--- config.mk ---
export PLATFORM = ihp-sg13g2
export DESIGN_NAME = alu_serial
export DESIGN_NICKNAME = d
export VERILOG_FILES = /design/src/rtl/alu_pkg.sv /design/src/rtl/alu_bit_cell.sv /design/src/rtl/alu_serial.sv
export SDC_FILE = /design/constraint.sdc
export NUM_CORES = 1
export LEC_CHECK = 0
export BUFFER_PORTS_ARGS = -buffer_cell sg13g2_buf_2
export CORE_ASPECT_RATIO = 1.1
export CORE_MARGIN = 20
export CORE_UTILIZATION = 60
export DETAILED_ROUTE_END_ITERATION = 8
export PLACE_DENSITY = 0.87
export SLEW_MARGIN = 25
export SYNTH_ARGS = -nofsm -noshare
export SYNTH_HDL_FRONTEND = slang
export SYNTH_SLANG_ARGS = --single-unit
--- constraint.sdc ---
create_clock -name clk -period 1.6 [get_ports clk]
set_input_delay 0.24 -clock clk [delete_from_list [all_inputs] [get_ports clk]]
set_output_delay 0.24 -clock clk [all_outputs]
set_load 0.03 [all_outputs]
--- src/rtl/alu_pkg.sv ---
// Shared types and command decode helpers for the bit-serial ALU.
package alu_pkg;

   typedef enum logic [2:0] {
      CMD_ADD  = 3'd0,
      CMD_SUB  = 3'd1,
      CMD_XOR  = 3'd2,
      CMD_SLT  = 3'd3,
      CMD_AND  = 3'd4,
      CMD_NAND = 3'd5,
      CMD_NOR  = 3'd6,
      CMD_OR   = 3'd7
   } alu_cmd_e;

   typedef enum logic [1:0] {
      ST_IDLE = 2'd0,
      ST_RUN  = 2'd1,
      ST_DONE = 2'd2
   } state_e;

   // Subtract-style commands add ~b with a carry-in of 1.
   function automatic logic cmd_inverts_b(input alu_cmd_e cmd);
      return (cmd == CMD_SUB) || (cmd == CMD_SLT);
   endfunction

   // Commands whose carry/overflow flags are meaningful.
   function automatic logic cmd_is_arith(input alu_cmd_e cmd);
      return (cmd == CMD_ADD) || (cmd == CMD_SUB) || (cmd == CMD_SLT);
   endfunction

endpackage

--- src/rtl/alu_bit_cell.sv ---
// One-bit combinational ALU slice: full adder plus bitwise logic select.
module alu_bit_cell
   import alu_pkg::*;
(
   input  logic     a_i,
   input  logic     b_i,
   input  logic     cin_i,
   input  logic     invtb_i,
   input  alu_cmd_e command_i,
   output logic     bit_o,
   output logic     sum_o,
   output logic     cout_o
);

   logic b1;

   assign b1     = b_i ^ invtb_i;
   assign sum_o  = a_i ^ b1 ^ cin_i;
   assign cout_o = (a_i & b1) | (cin_i & (a_i ^ b1));

   // Result bit selection; logic ops see the uninverted b.
   always_comb begin
      bit_o = sum_o;
      case (command_i)
         CMD_XOR:  bit_o = a_i ^ b_i;
         CMD_AND:  bit_o = a_i & b_i;
         CMD_NAND: bit_o = ~(a_i & b_i);
         CMD_NOR:  bit_o = ~(a_i | b_i);
         CMD_OR:   bit_o = a_i | b_i;
         default:  bit_o = sum_o;
      endcase
   end

endmodule

--- src/rtl/alu_serial.sv ---
// Bit-serial ALU: one operand bit per clock, LSB first, valid/ready on both sides.
module alu_serial
   import alu_pkg::*;
#(
   parameter int unsigned WIDTH = 32
) (
   input  logic             clk,
   input  logic             rst_n,
   input  logic             in_valid_i,
   output logic             in_ready_o,
   input  logic [2:0]       command_i,
   input  logic [WIDTH-1:0] a_i,
   input  logic [WIDTH-1:0] b_i,
   output logic             out_valid_o,
   input  logic             out_ready_i,
   output logic [WIDTH-1:0] result_o,
   output logic             carryout_o,
   output logic             overflow_o,
   output logic             zero_o
);

   localparam int unsigned CW = $clog2(WIDTH);
   localparam logic [CW-1:0] LAST = CW'(WIDTH - 1);

   state_e           state_q, state_d;
   logic [CW-1:0]    cnt_q, cnt_d;
   logic [WIDTH-1:0] a_q, a_d, b_q, b_d, res_q, res_d;
   alu_cmd_e         cmd_q, cmd_d;
   logic             carry_q, carry_d, zacc_q, zacc_d;
   logic             cout_q, cout_d, ovf_q, ovf_d, zero_q, zero_d;
   logic             in_ready_q, in_ready_d, out_valid_q, out_valid_d;

   logic cell_bit, cell_sum, cell_cout, slt_bit;

   alu_bit_cell u_cell (
      .a_i       (a_q[0]),
      .b_i       (b_q[0]),
      .cin_i     (carry_q),
      .invtb_i   (cmd_inverts_b(cmd_q)),
      .command_i (cmd_q),
      .bit_o     (cell_bit),
      .sum_o     (cell_sum),
      .cout_o    (cell_cout)
   );

   // Sign of a-b corrected by overflow, valid on the MSB step.
   assign slt_bit = cell_sum ^ (carry_q ^ cell_cout);

   // Next-state, datapath step and final flag computation.
   always_comb begin
      state_d     = state_q;
      cnt_d       = cnt_q;
      a_d         = a_q;
      b_d         = b_q;
      cmd_d       = cmd_q;
      carry_d     = carry_q;
      zacc_d      = zacc_q;
      res_d       = res_q;
      cout_d      = cout_q;
      ovf_d       = ovf_q;
      zero_d      = zero_q;
      case (state_q)
         ST_IDLE: begin
            if (in_valid_i) begin
               state_d = ST_RUN;
               a_d     = a_i;
               b_d     = b_i;
               cmd_d   = alu_cmd_e'(command_i);
               carry_d = cmd_inverts_b(alu_cmd_e'(command_i));
               zacc_d  = 1'b0;
               cnt_d   = '0;
            end
         end
         ST_RUN: begin
            a_d     = a_q >> 1;
            b_d     = b_q >> 1;
            carry_d = cell_cout;
            zacc_d  = zacc_q | cell_bit;
            res_d   = {cell_bit, res_q[WIDTH-1:1]};
            cnt_d   = cnt_q + CW'(1);
            if (cnt_q == LAST) begin
               state_d = ST_DONE;
               cnt_d   = '0;
               cout_d  = cmd_is_arith(cmd_q) & cell_cout;
               ovf_d   = cmd_is_arith(cmd_q) & (carry_q ^ cell_cout);
               if (cmd_q == CMD_SLT) begin
                  res_d  = WIDTH'(slt_bit);
                  zero_d = ~slt_bit;
               end else begin
                  zero_d = ~(zacc_q | cell_bit);
               end
            end
         end
         ST_DONE: begin
            if (out_ready_i) state_d = ST_IDLE;
         end
         default: state_d = ST_IDLE;
      endcase
      in_ready_d  = (state_d == ST_IDLE);
      out_valid_d = (state_d == ST_DONE);
   end

   // State and output registers.
   always_ff @(posedge clk or negedge rst_n) begin
      if (!rst_n) begin
         state_q     <= ST_IDLE;
         cnt_q       <= '0;
         a_q         <= '0;
         b_q         <= '0;
         cmd_q       <= CMD_ADD;
         carry_q     <= 1'b0;
         zacc_q      <= 1'b0;
         res_q       <= '0;
         cout_q      <= 1'b0;
         ovf_q       <= 1'b0;
         zero_q      <= 1'b0;
         in_ready_q  <= 1'b1;
         out_valid_q <= 1'b0;
      end else begin
         state_q     <= state_d;
         cnt_q       <= cnt_d;
         a_q         <= a_d;
         b_q         <= b_d;
         cmd_q       <= cmd_d;
         carry_q     <= carry_d;
         zacc_q      <= zacc_d;
         res_q       <= res_d;
         cout_q      <= cout_d;
         ovf_q       <= ovf_d;
         zero_q      <= zero_d;
         in_ready_q  <= in_ready_d;
         out_valid_q <= out_valid_d;
      end
   end

   assign in_ready_o  = in_ready_q;
   assign out_valid_o = out_valid_q;
   assign result_o    = res_q;
   assign carryout_o  = cout_q;
   assign overflow_o  = ovf_q;
   assign zero_o      = zero_q;

endmodule

**Word level (Yosys, flattened, before mapping)**

Cells that the tools add are included.
Widths: inputs -> output; s select.

- Register bits: 113
- Bits of input ports: 71
- Output and inout bits: 37
- Logic and storage cells: 76

- $add $sub $neg: 1
- Eq/ne operators: 14
- Mux-type cells: 19
- Bitwise logic cells: 18
- Reductions and logical operators: 11

Operators with widths:

| cell | number |
|---|---|
| $mux 32 | 4 |
| $pmux 32 s2 | 2 |
| $eq 3x3->1 const B | 4 |
| $mux 5 | 2 |
| $pmux 5 s2 | 1 |
| $eq 3x2->1 const B | 3 |
| $eq 3x1->1 const B | 2 |
| $mux 2 | 3 |
| $pmux 2 s3 | 1 |
| $reduce_and 2->1 | 3 |
| $xor 1x1->1 | 6 |
| $add 5x1->5 const B | 1 |
| $and 1x1->1 | 5 |
| $eq 5x5->1 const B | 1 |
| $pmux 1 s5 | 1 |
| $eq 2x2->1 const B | 2 |
| $logic_not 2->1 | 2 |
| $logic_or 1x1->1 | 4 |
| $not 1->1 | 4 |
| $pmux 1 s2 | 2 |
| $logic_not 3->1 | 1 |
| $mux 1 | 3 |
| $or 1x1->1 | 3 |
| $eq 2x1->1 const B | 1 |
| other kinds (2) | 2 |

**Logic depth before layout (Yosys ltp)**

Gate-level depths: netlist of run 1.

- Depth in word-level cells: 10
- Gate-level depth with buffers: 8

**Modules after synthesis**

From an unflattened synthesis of run 1, not the netlist that was laid out.

- Cell total of the unflattened synthesis: 584
- Area total of the unflattened synthesis: 9648.7 um^2

By module, submodules not included:

| module | times used | cells an instance | area each (um^2) | seq. area each (um^2) |
|---|---|---|---|---|
| alu_serial | 1 | 568 | 9483.6 | 5486.7 |
| alu_bit_cell | 1 | 16 | 165.1 | 0.0 |

**Worst setup path after synthesis of run 1**

Ideal clock, no wire load.

- Path kind: register to register
- Start: register cnt_q[0]
- End: register res_q[0] (netlist: result_o[0])
- Library setup time: 0.122 ns
- Arrival: 0.915 ns
- Data required time: 1.478 ns
- Setup slack: 0.562 ns
- Stages on the path, launching flop included: 8
- Buffers on the path: 2
- Cell sequence: dfrbpq_1 > buf_8 > and4_2 > nand2_2 > or2_1 > buf_4 > mux2_1 > mux2_1

- Word-level cells in the longest chain between the ends: 2

RTL lines:

| item | line | text |
|---|---|---|
| from (decl) | alu_serial.sv:26 | `logic [CW-1:0] cnt_q, cnt_d;` |
| from (signal assigned) | alu_serial.sv:121 | `cnt_q <= cnt_d;` |
| $eq 5x5->1 | alu_serial.sv:81 | `if (cnt_q == LAST) begin` |
| $mux 32 | alu_serial.sv:81 |  |
| to (signal assigned) | alu_serial.sv:127 | `res_q <= res_d;` |
| to (decl) | alu_serial.sv:27 | `logic [WIDTH-1:0] a_q, a_d, b_q, b_d, res_q, res_d;` |

No other way between the ends.
A chain may end at the register's enable or synchronous reset.

**Worst setup path in the final report of run 1**

- Start: register state_q[0]
- End: register res_q[20] (netlist: result_o[20])

- Word-level cells in the longest chain between the ends: 1

RTL lines:

| item | line | text |
|---|---|---|
| from (decl) | alu_serial.sv:25 | `state_e state_q, state_d;` |
| from (signal assigned) | alu_serial.sv:120 | `state_q <= state_d;` |
| $eq 2x1->1 | alu_serial.sv:62 | `case (state_q)` |

No other way between the ends.

==> results of run 1 <==
## stage by stage
step	instance area [um^2]	cells	setup WS [ns]	total power, mW
2_1_floorplan	9878	610	0.5622	7.425
3_3_place_gp	11080	756	0.3723	8.114
3_5_place_dp	11080	756	0.2989	8.306
4_1_cts	11470	773	0.2906	9.680
5_1_grt	11470	773	0.1513	10.11
6_report	11470	773	0.2727	9.653
## worst max-delay path by stage
| stage | cells after the start | endpoint |
|---|---|---|
| after global placement | 7 | result_o[24] |
| after detailed placement | 8 | b_q[28] |
| after floorplan | 7 | result_o[0] |
| after CTS | 7 | b_q[11] |
| after global routing | 6 | result_o[20] |
| final | 6 | result_o[20] |
## layer usage
layer	vias to the layer above	part of all wire [%]	wire, um	GRT usage, %
Metal5	-	0	0	0
Metal4	0	2.7	511	0.1116
Metal3	114	42	7944	13.34
Metal2	2170	55	10310	24.23
Metal1	2447	-	-	-
## critical path, stage by stage, from the launching register on
cell and delay [ns]:
dfrbpq_1 0.24, nor2b_1 0.29, buf_8 0.15, buf_1 0.13, buf_1 0.18, nand3_1 0.13
o21ai_1 0.07
## synth_stat cells
master,number
nand4_1,1
and3_1,1
nor2b_1,6
xor2_1,1
and4_2,1
buf_8,3
buf_1,12
nor2_1,6
buf_4,4
xnor2_1,2
a22oi_1,10
dfrbpq_1,112
nand2b_1,1
mux2_1,7
nand2_2,1
buf_2,31
a21o_1,3
nand3_1,33
a21oi_1,70
nand2_1,77
or3_1,1
inv_1,41
nor3_1,8
o21ai_1,106
nor2b_2,1
or2_1,5
and2_1,65
inv_2,1
## final cells by class
cell class	instances	area, um^2	area share, %
sequential	112	5487	47.84
multi-input combinational	406	3663	31.94
timing repair buffer	196	1696	14.79
clock buffer	17	391.9	3.417
inverter	42	230.4	2.009
## kinds of logic (layout without fill, tap and decap cells)
kind of cell / count (synthesis) / count (layout)
simple gates: 207 / 207
flops: 112 / 112
buf+inv: 92 / 255
compound gates: 189 / 189
xor+xnor: 3 / 3
mux: 7 / 7
## power groups by stage
stage	clock [mW]	combinational, mW	sequential (mW)
after floorplan	0	1.45	5.97
after global placement	0	2.35	5.76
after detailed placement	0	2.50	5.81
after CTS	1.40	2.51	5.77
after global routing	1.47	2.78	5.85
final	1.38	2.51	5.77
## sequential cells by signal, indices dropped and copies added, names as in the netlist
| register | cells |
|---|---|
| result_o | 32 |
| cnt_q | 5 |
| zacc_q | 1 |
| zero_o | 1 |
| state_q | 1 |
| a_q | 32 |
| overflow_o | 1 |
| cmd_q | 3 |
| b_q | 32 |
| carry_q | 1 |
| carryout_o | 1 |
| out_valid_o | 1 |
| in_ready_o | 1 |
==> flow_metrics.py, run 1 <==
metrics = {
    "synth": {
        "ys_seq_area_share_pct": 55.55,
        "synth_cell_type_count": 28,
        "muxShareOfSynthArea_pct": 1.286,
        "synth_nets": 681,
        "synth_cells": 610,
        "synth-simple-area-share_pct": 17.71,
        "ys_warn_count": 1,
        "synth.top_cell.area_share_pct": 55.55,
        "synth_area_leaders": "dfrbpq_1 56%, o21ai_1 9.7%, a21oi_1 6.4%",
        "syn_avg_cell_area_um2": 16.19,
        "ys_seq_elements": 112,
        "synth_comb_area_leader": "simple AND/OR/NAND/NOR gates",
        "synth_compound_area_share_pct": 17.65,
        "synth-xor-area-share_pct": 0.4409,
        "yosysTopAreaCell": "dfrbpq_1",
        "synth.cell_area_um2": 9878,
    },
    "power_and_ir_drop": {
        "switching_power_mw": 2.641,
        "power.internal_mw": 7.012,
        "p_comb_share_pct": 26.0,
        "seq_power_share_pct": 59.8,
        "p_leak_nw": 334.2,
        "p_clk_share_pct": 14.2,
        "p_per_area_nw_per_um2": 841.7,
        "irDropWorstVdd_v": 0.009754,
        "switching_share_pct": 27.36,
    },
    "cts": {
        "clkSlewWorstSetupHoldPaths_ns": 0.04,
        "numCtsBuffers": 17,
        "cts_tree": "done",
        "clkSinkCount": 112,
        "clockBufferDepth": 2,
        "cts-resized-gates": 0,
        "cts_root_buf": "buf_4",
        "clk_latency_ns": 0.34,
        "postCtsSetupBuffers": 0,
        "htreeDepth": 4,
        "holdBufCountCts": 0,
    },
    "sta": {
        "rsz0062_at_grt": "false",
        "worst_slew_pin_slew_ns": 0.3491,
        "fin_crit_ns": 1.327,
        "setup_viol": 0,
        "hold_violations": 0,
        "tns_ns": 0,
        "drv_fanout": 1,
        "clock_skew_ns": 0.003507,
        "fmax_mhz": 753.4,
        "max_slew_margin_pct": 86.08,
        "fin_crit_sh_pct": 82.96,
        "fin_hold_ws_ns": 0.08098,
        "drv_slew": 0,
    },
    "setup_path": {
        "rr_endpoint": "result_o[20]",
        "cp_data_required_time_ns": 1.80,
        "rrSetupSlack_ns": 0.27,
        "worstSetupEndpointType": "flip-flop",
        "cp.arrival_ns": 1.53,
        "path_class": "flip-flop to flip-flop",
        "cp-start-kind": "flip-flop",
        "r2r_cells": 6,
        "r2r_start": "state_q[0]",
        "crit_path_start": "state_q[0]",
        "critPathMaxFanout": 8,
    },
    "layout": {
        "antennaDiodeCount": 0,
        "nFillCells": 720,
        "area_growth_pct": 16.11,
        "finalNetCount": 846,
        "mostFrequentLayoutCell": "buf_2",
        "layout_common_cells": "115 x buf_2, 112 x dfrbpq_1, 106 x o21ai_1",
        "drive_gt1_share_pct": 18.11,
        "post-route-util_pct": 73.19,
    },
    "floorplanning": {
        "die_h_um": 174.6,
        "die_area_um2": 28340,
        "nWellTaps": 0,
        "std_cell_rows": 34,
        "pin_count": 108,
        "core_um2": 15670,
        "die_w_um": 162.3,
        "initial_utilization_pct": 63.04,
    },
    "hold_path": {
        "min_path_type": "primary input to flip-flop",
        "min_to": "cmd_q[1]",
        "hold_start": "command_i[1]",
        "hold_depth": 3,
    },
    "status": {
        "status": "complete, but fails checks",
        "failed_checks": "max-fanout violations",
    },
    "route": {
        "wire_per_inst_um": 24.28,
        "drc": 0,
        "vias": 4731,
        "vias_per_cell": 6.120,
        "drtPass1Iterations": 4,
        "ant_nets": 0,
        "totalWireLength_um": 18770,
        "drt-initial-drc-count": 263,
    },
    "grt": {
        "grt_use_total_pct": 9.107,
        "grt_pass1_wl_um": 30130,
        "overflow": 0,
        "antenna_found_initial": 0,
        "grt_max_degree": 17,
        "grt_pass1_vias": 4778,
    },
    "placed_design": {
        "gp_congestion": 0.5437,
        "port_buffers": 107,
        "place_hpwl_um": 15070,
    },
    "job": {
        "cap_violations": 0,
    },
}
Note: power is estimated with default switching activity, not from simulation.
==> run 2, diff against run 1 <==
--- a/config.mk
+++ b/config.mk
@@ -8,9 +8,9 @@
 export BUFFER_PORTS_ARGS = -buffer_cell sg13g2_buf_2
 export CORE_ASPECT_RATIO = 1.1
 export CORE_MARGIN = 20
-export CORE_UTILIZATION = 60
+export CORE_UTILIZATION = 50
 export DETAILED_ROUTE_END_ITERATION = 8
-export PLACE_DENSITY = 0.87
+export PLACE_DENSITY = 0.77
 export SLEW_MARGIN = 25
 export SYNTH_ARGS = -nofsm -noshare
 export SYNTH_HDL_FRONTEND = slang
==> constraint.sdc (replaced) <==
create_clock -name clk -period 1.08 [get_ports clk]
set_input_delay 0.162 -clock clk [delete_from_list [all_inputs] [get_ports clk]]
set_output_delay 0.162 -clock clk [all_outputs]
set_load 0.03 [all_outputs]
==> flow_metrics.py, run 2 (synthesis results as in run 1) <==
metrics = {
    "setup_path": {
        "path_class": "flip-flop to flip-flop",
        "rrSetupSlack_ns": 0.03,
        "r2r_start": "cnt_q[3]",
        "critPathMaxFanout": 7,
        "rr_endpoint": "result_o[15]",
        "slowest_stage": "and4_2",
        "cp.arrival_ns": 1.21,
        "cp-start-kind": "flip-flop",
        "slowest_delay_ns": 0.20,
        "r2r_cells": 7,
        "cp_data_required_time_ns": 1.24,
        "worstSetupEndpointType": "flip-flop",
        "critical_path.cell_chain": "and4_2 > nand2_2 > or2_2 > buf_8 > buf_16 > nand3_1 > o21ai_1",
    },
    "grt": {
        "grt_pass1_wl_um": 30510,
        "grt_use_total_pct": 8.028,
        "antenna_found_initial": 0,
        "overflow": 0,
        "grt_pass1_vias": 4740,
        "grt_max_degree": 17,
    },
    "power_and_ir_drop": {
        "p_leak_nw": 521.7,
        "irDropWorstVdd_v": 0.01544,
        "p_per_area_nw_per_um2": 1286,
    },
    "layout": {
        "stdcell_count": 807,
        "drive_gt1_share_pct": 21.81,
        "antennaDiodeCount": 0,
        "stdcell_area_um2": 12340,
        "area_growth_pct": 24.91,
        "mostFrequentLayoutCell": "buf_2",
        "multi_input_area_um2": 3683,
        "layout_common_cells": "129 x buf_2, 109 x dfrbpq_1, 106 x o21ai_1",
        "nFillCells": 932,
        "finalNetCount": 880,
        "seqCellArea_um2": 5492,
    },
    "cts": {
        "htreeDepth": 4,
        "clkSinkCount": 112,
        "numCtsBuffers": 17,
        "holdBufCountCts": 0,
        "clockBufferDepth": 2,
        "clk_latency_ns": 0.29,
        "cts_root_buf": "buf_8",
        "clkSlewWorstSetupHoldPaths_ns": 0.03,
        "cts_tree": "done",
    },
    "placed_design": {
        "gp_congestion": 0.5540,
        "place_area_um2": 11400,
        "port_buffers": 107,
        "dp.cells": 779,
        "place_hpwl_um": 15320,
    },
    "sta": {
        "drv_fanout": 1,
        "fin_crit_ns": 1.053,
        "hold_violations": 0,
        "drv_slew": 0,
        "fmax_mhz": 949.8,
        "max_slew_margin_pct": 85.61,
        "clock_skew_ns": 0.003623,
        "setup_viol": 0,
        "worst_slew_pin_slew_ns": 0.3609,
        "fin_crit_sh_pct": 97.48,
        "rsz0062_at_grt": "true",
    },
    "hold_path": {
        "hold_depth": 3,
        "min_to": "cmd_q[1]",
        "hold_start": "command_i[1]",
        "min_path_type": "primary input to flip-flop",
    },
    "route": {
        "drt-initial-drc-count": 288,
        "ant_nets": 0,
        "vias_per_cell": 5.903,
        "drtPass1Iterations": 4,
        "wl_metal2_um": 10690,
        "wire_per_inst_um": 24.25,
        "drc": 0,
        "vias": 4764,
        "metal4_length_um": 622,
        "wl_metal3_um": 8218,
        "totalWireLength_um": 19570,
    },
    "floorplanning": {
        "core_um2": 19170,
        "pin_count": 108,
        "std_cell_rows": 38,
        "die_area_um2": 32610,
        "initial_utilization_pct": 51.53,
        "die_w_um": 174.0,
        "nWellTaps": 0,
        "die_h_um": 187.4,
    },
    "status": {
        "status": "complete, but fails checks",
        "failed_checks": "max-fanout violations",
    },
    "job": {
        "cap_violations": 0,
    },
}
[run 2: critical path, delay by kind of cell, from the launching register on]
| family | cells | cell delay [ns] |
|---|---|---|
| AO/OA/AOI/OAI | 1 | 0.08 |
| buffers and inverters | 2 | 0.17 |
| flip-flops | 1 | 0.19 |
| AND/OR/NAND/NOR | 4 | 0.49 |
[run 2: power breakdown]
| group | total (mW) | internal [mW] | switching (mW) |
|---|---|---|---|
| Clock | 3.33 | 2.22 | 1.12 |
| Sequential | 8.51 | 7.85 | 0.655 |
| Combinational | 4.03 | 1.64 | 2.39 |
[run 2: timing repair]
action / in CTS / in global routing
setup buffers: 1 / 10
resized for setup: 9 / 12
pin swaps: 1 / 3
endpoints found under the setup margin: 31 / 42
[run 2: worst max-delay path by stage]
stage	startpoint	to	slack, ns	depth (start not counted)
after detailed placement	out_valid_o	result_o[24]	-0.16	7
final	cnt_q[3]	result_o[15]	0.03	7
after floorplan	cnt_q[0]	result_o[0]	0.04	7
after CTS	cnt_q[3]	result_o[15]	0.003	7
after global routing	cnt_q[3]	carryout_o	-0.04	7
after global placement	in_valid_i	b_q[15]	0.03	8
[run 2: cell type report]
type | instances | area share, %
repair buffers | 230 | 17.69
flip-flops and latches | 112 | 44.51
inverters | 42 | 1.868
multi-input cells | 406 | 29.85
clock buffers | 17 | 6.074
[run 2: stage by stage]
stage / util [%] / setup slack, ns / hold slack [ns] / setup TNS, ns / power (mW)
CTS: 63.59 / 0.002990 / 0.02324 / 0 / 15.87
global route: 64.37 / -0.03556 / 0.03228 / -0.2598 / 16.59
detailed placement: 59.49 / -0.1630 / 0.2717 / -2.394 / 12.46
floorplan: - / 0.04220 / 0.2576 / 0 / 11.00
global placement: 59.46 / 0.03476 / 0.2696 / 0 / 12.22
finish: 64.37 / 0.02720 / 0.04749 / 0 / 15.87
[run 2: layer usage]
layer | vias to the layer above | track usage (%) | share of wire (%)
Metal4 | 4 | 0 | 3.2
Metal1 | 2526 | - | -
Metal5 | - | 0 | 0.19
Metal3 | 116 | 12.15 | 42
Metal2 | 2118 | 20.95 | 55
==> run 3, diff against run 2 <==
--- a/config.mk
+++ b/config.mk
@@ -6,11 +6,11 @@
 export NUM_CORES = 1
 export LEC_CHECK = 0
 export BUFFER_PORTS_ARGS = -buffer_cell sg13g2_buf_2
-export CORE_ASPECT_RATIO = 1.1
+export CORE_ASPECT_RATIO = 0.75
 export CORE_MARGIN = 20
 export CORE_UTILIZATION = 50
 export DETAILED_ROUTE_END_ITERATION = 8
-export PLACE_DENSITY = 0.77
+export PLACE_DENSITY_LB_ADDON = 0.05
 export SLEW_MARGIN = 25
 export SYNTH_ARGS = -nofsm -noshare
 export SYNTH_HDL_FRONTEND = slang
==> flow_metrics.py, run 3 (synthesis results as in run 1) <==
metrics = {
    "layout": {
        "nFillCells": 995,
        "antennaDiodeCount": 0,
        "layout_common_cells": "136 x buf_2, 110 x dfrbpq_1, 106 x o21ai_1",
        "area_growth_pct": 24.06,
        "drive_gt1_share_pct": 23.12,
        "finalNetCount": 869,
        "mostFrequentLayoutCell": "buf_2",
    },
    "cts": {
        "holdBufCountCts": 0,
        "clkSlewWorstSetupHoldPaths_ns": 0.03,
        "numCtsBuffers": 17,
        "clkSinkCount": 112,
        "cts_root_buf": "buf_8",
        "cts_tree": "done",
        "clockBufferDepth": 2,
        "clk_latency_ns": 0.29,
        "htreeDepth": 4,
    },
    "grt": {
        "grt_max_degree": 17,
        "overflow": 0,
        "grt_pass1_wl_um": 30580,
        "antenna_found_initial": 0,
        "grt_use_total_pct": 7.978,
        "grt_pass1_vias": 4898,
    },
    "power_and_ir_drop": {
        "irDropWorstVdd_v": 0.01666,
        "p_comb_share_pct": 25.2,
        "seq_power_share_pct": 53.6,
        "power.internal_mw": 11.72,
        "p_leak_nw": 499.4,
        "switching_power_mw": 4.088,
        "switching_share_pct": 25.86,
        "p_clk_share_pct": 21.2,
        "p_per_area_nw_per_um2": 1290,
    },
    "sta": {
        "tns_ns": 0,
        "drv_slew": 0,
        "fin_crit_sh_pct": 93.44,
        "worst_slack_ns": 0.07085,
        "fin_crit_ns": 1.009,
        "drv_fanout": 1,
        "max_slew_margin_pct": 85.09,
        "worst_slew_pin_slew_ns": 0.3738,
        "clock_skew_ns": 0.005833,
        "fin_hold_ws_ns": 0.04069,
        "setup_viol": 0,
        "rsz0062_at_grt": "true",
        "hold_violations": 0,
        "fmax_mhz": 990.9,
    },
    "route": {
        "drc": 0,
        "drtPass1Iterations": 4,
        "vias": 4575,
        "totalWireLength_um": 19190,
        "drt-initial-drc-count": 206,
        "ant_nets": 0,
        "vias_per_cell": 5.747,
        "wire_per_inst_um": 24.11,
    },
    "setup_path": {
        "cp-start-kind": "flip-flop",
        "cp_data_required_time_ns": 1.26,
        "cp.arrival_ns": 1.19,
        "path_depth": 6,
        "crit_top_cell": "mux2_1",
        "path_class": "flip-flop to flip-flop",
        "cp_top_family": "simple AND/OR/NAND/NOR gates",
        "worstSetupEndpointType": "flip-flop",
        "critical_path.cell_chain": "and4_2 > nand2_2 > or2_1 > buf_1 > mux2_1 > mux2_1",
        "worst-path-buf-inv": 1,
        "slowest_delay_ns": 0.20,
        "slowest_stage": "and4_2",
        "r2r_cells": 6,
        "critPathMaxFanout": 2,
    },
    "placed_design": {
        "port_buffers": 107,
        "place_hpwl_um": 15010,
        "dp_slack_ns": -0.1141,
        "gp_congestion": 0.5224,
    },
    "floorplanning": {
        "std_cell_rows": 31,
        "nWellTaps": 0,
        "initial_utilization_pct": 52.11,
        "die_w_um": 202.3,
        "die_h_um": 161.7,
        "pin_count": 108,
        "die_area_um2": 32720,
        "core_um2": 18960,
    },
    "status": {
        "failed_checks": "max-fanout violations",
        "status": "complete, but fails checks",
    },
    "hold_path": {
        "min_path_type": "primary input to flip-flop",
        "hold_depth": 3,
    },
    "job": {
        "cap_violations": 0,
    },
}
run 3: per-layer routing:
layer | track usage [%] | routed length (um) | up-vias
Metal5 | 0 | 24 | -
Metal4 | 0.05485 | 196 | 8
Metal3 | 13.53 | 8849 | 68
Metal2 | 18.96 | 10120 | 2011
Metal1 | - | - | 2488
run 3: path summary, 6_finish.rpt:
kind | endpoint | slack [ns] | startpoint
min in group asynchronous | result_o[20] | 0.14 | rst_n
hold reg to reg | b_q[18] | 0.28 | b_q[19]
setup reg to reg | result_o[0] | 0.07 | cnt_q[0]
setup / recovery | result_o[0] | 0.07 | cnt_q[0]
hold / removal | cmd_q[1] | 0.04 | command_i[1]
max in group asynchronous | b_q[20] | 0.59 | rst_n
run 3: cell type report:
type | instances | area [um^2] | share of cell area [%]
timing repair buffer | 219 | 2099 | 17.13
sequential | 112 | 5490 | 44.80
clock buffer | 17 | 749.3 | 6.115
multi-input combinational | 406 | 3685 | 30.07
inverter | 42 | 230.4 | 1.880
run 3: power groups by stage:
stage | logic (mW) | registers, mW | clock network (mW)
after CTS | 3.99 | 8.48 | 3.39
after floorplan | 2.15 | 8.85 | 0
after detailed placement | 3.95 | 8.52 | 0
final | 3.99 | 8.47 | 3.35
after global routing | 4.44 | 8.61 | 3.53
after global placement | 3.82 | 8.49 | 0
run 3: what timing repair did:
item | CTS | global route
resized for setup | 3 | 15
pin swaps | 0 | 3
endpoints found under the setup margin | 51 | 60
setup buffers | 1 | 1
run 3: metrics by stage:
stage,instance area [um^2],utilization [%],power [mW],instances
after floorplan,9878,-,11.00,610
after global placement,11430,60.29,12.31,776
after detailed placement,11440,60.33,12.47,777
after CTS,12200,64.38,15.86,795
after global routing,12250,64.65,16.59,796
final,12250,64.65,15.81,796
run 3: tightest hold or removal path: cells and delay by family:
family | cells | cell delay (ns)
AO/OA/AOI/OAI | 1 | 0.04
AND/OR/NAND/NOR | 1 | 0.04
buffers and inverters | 1 | 0.07
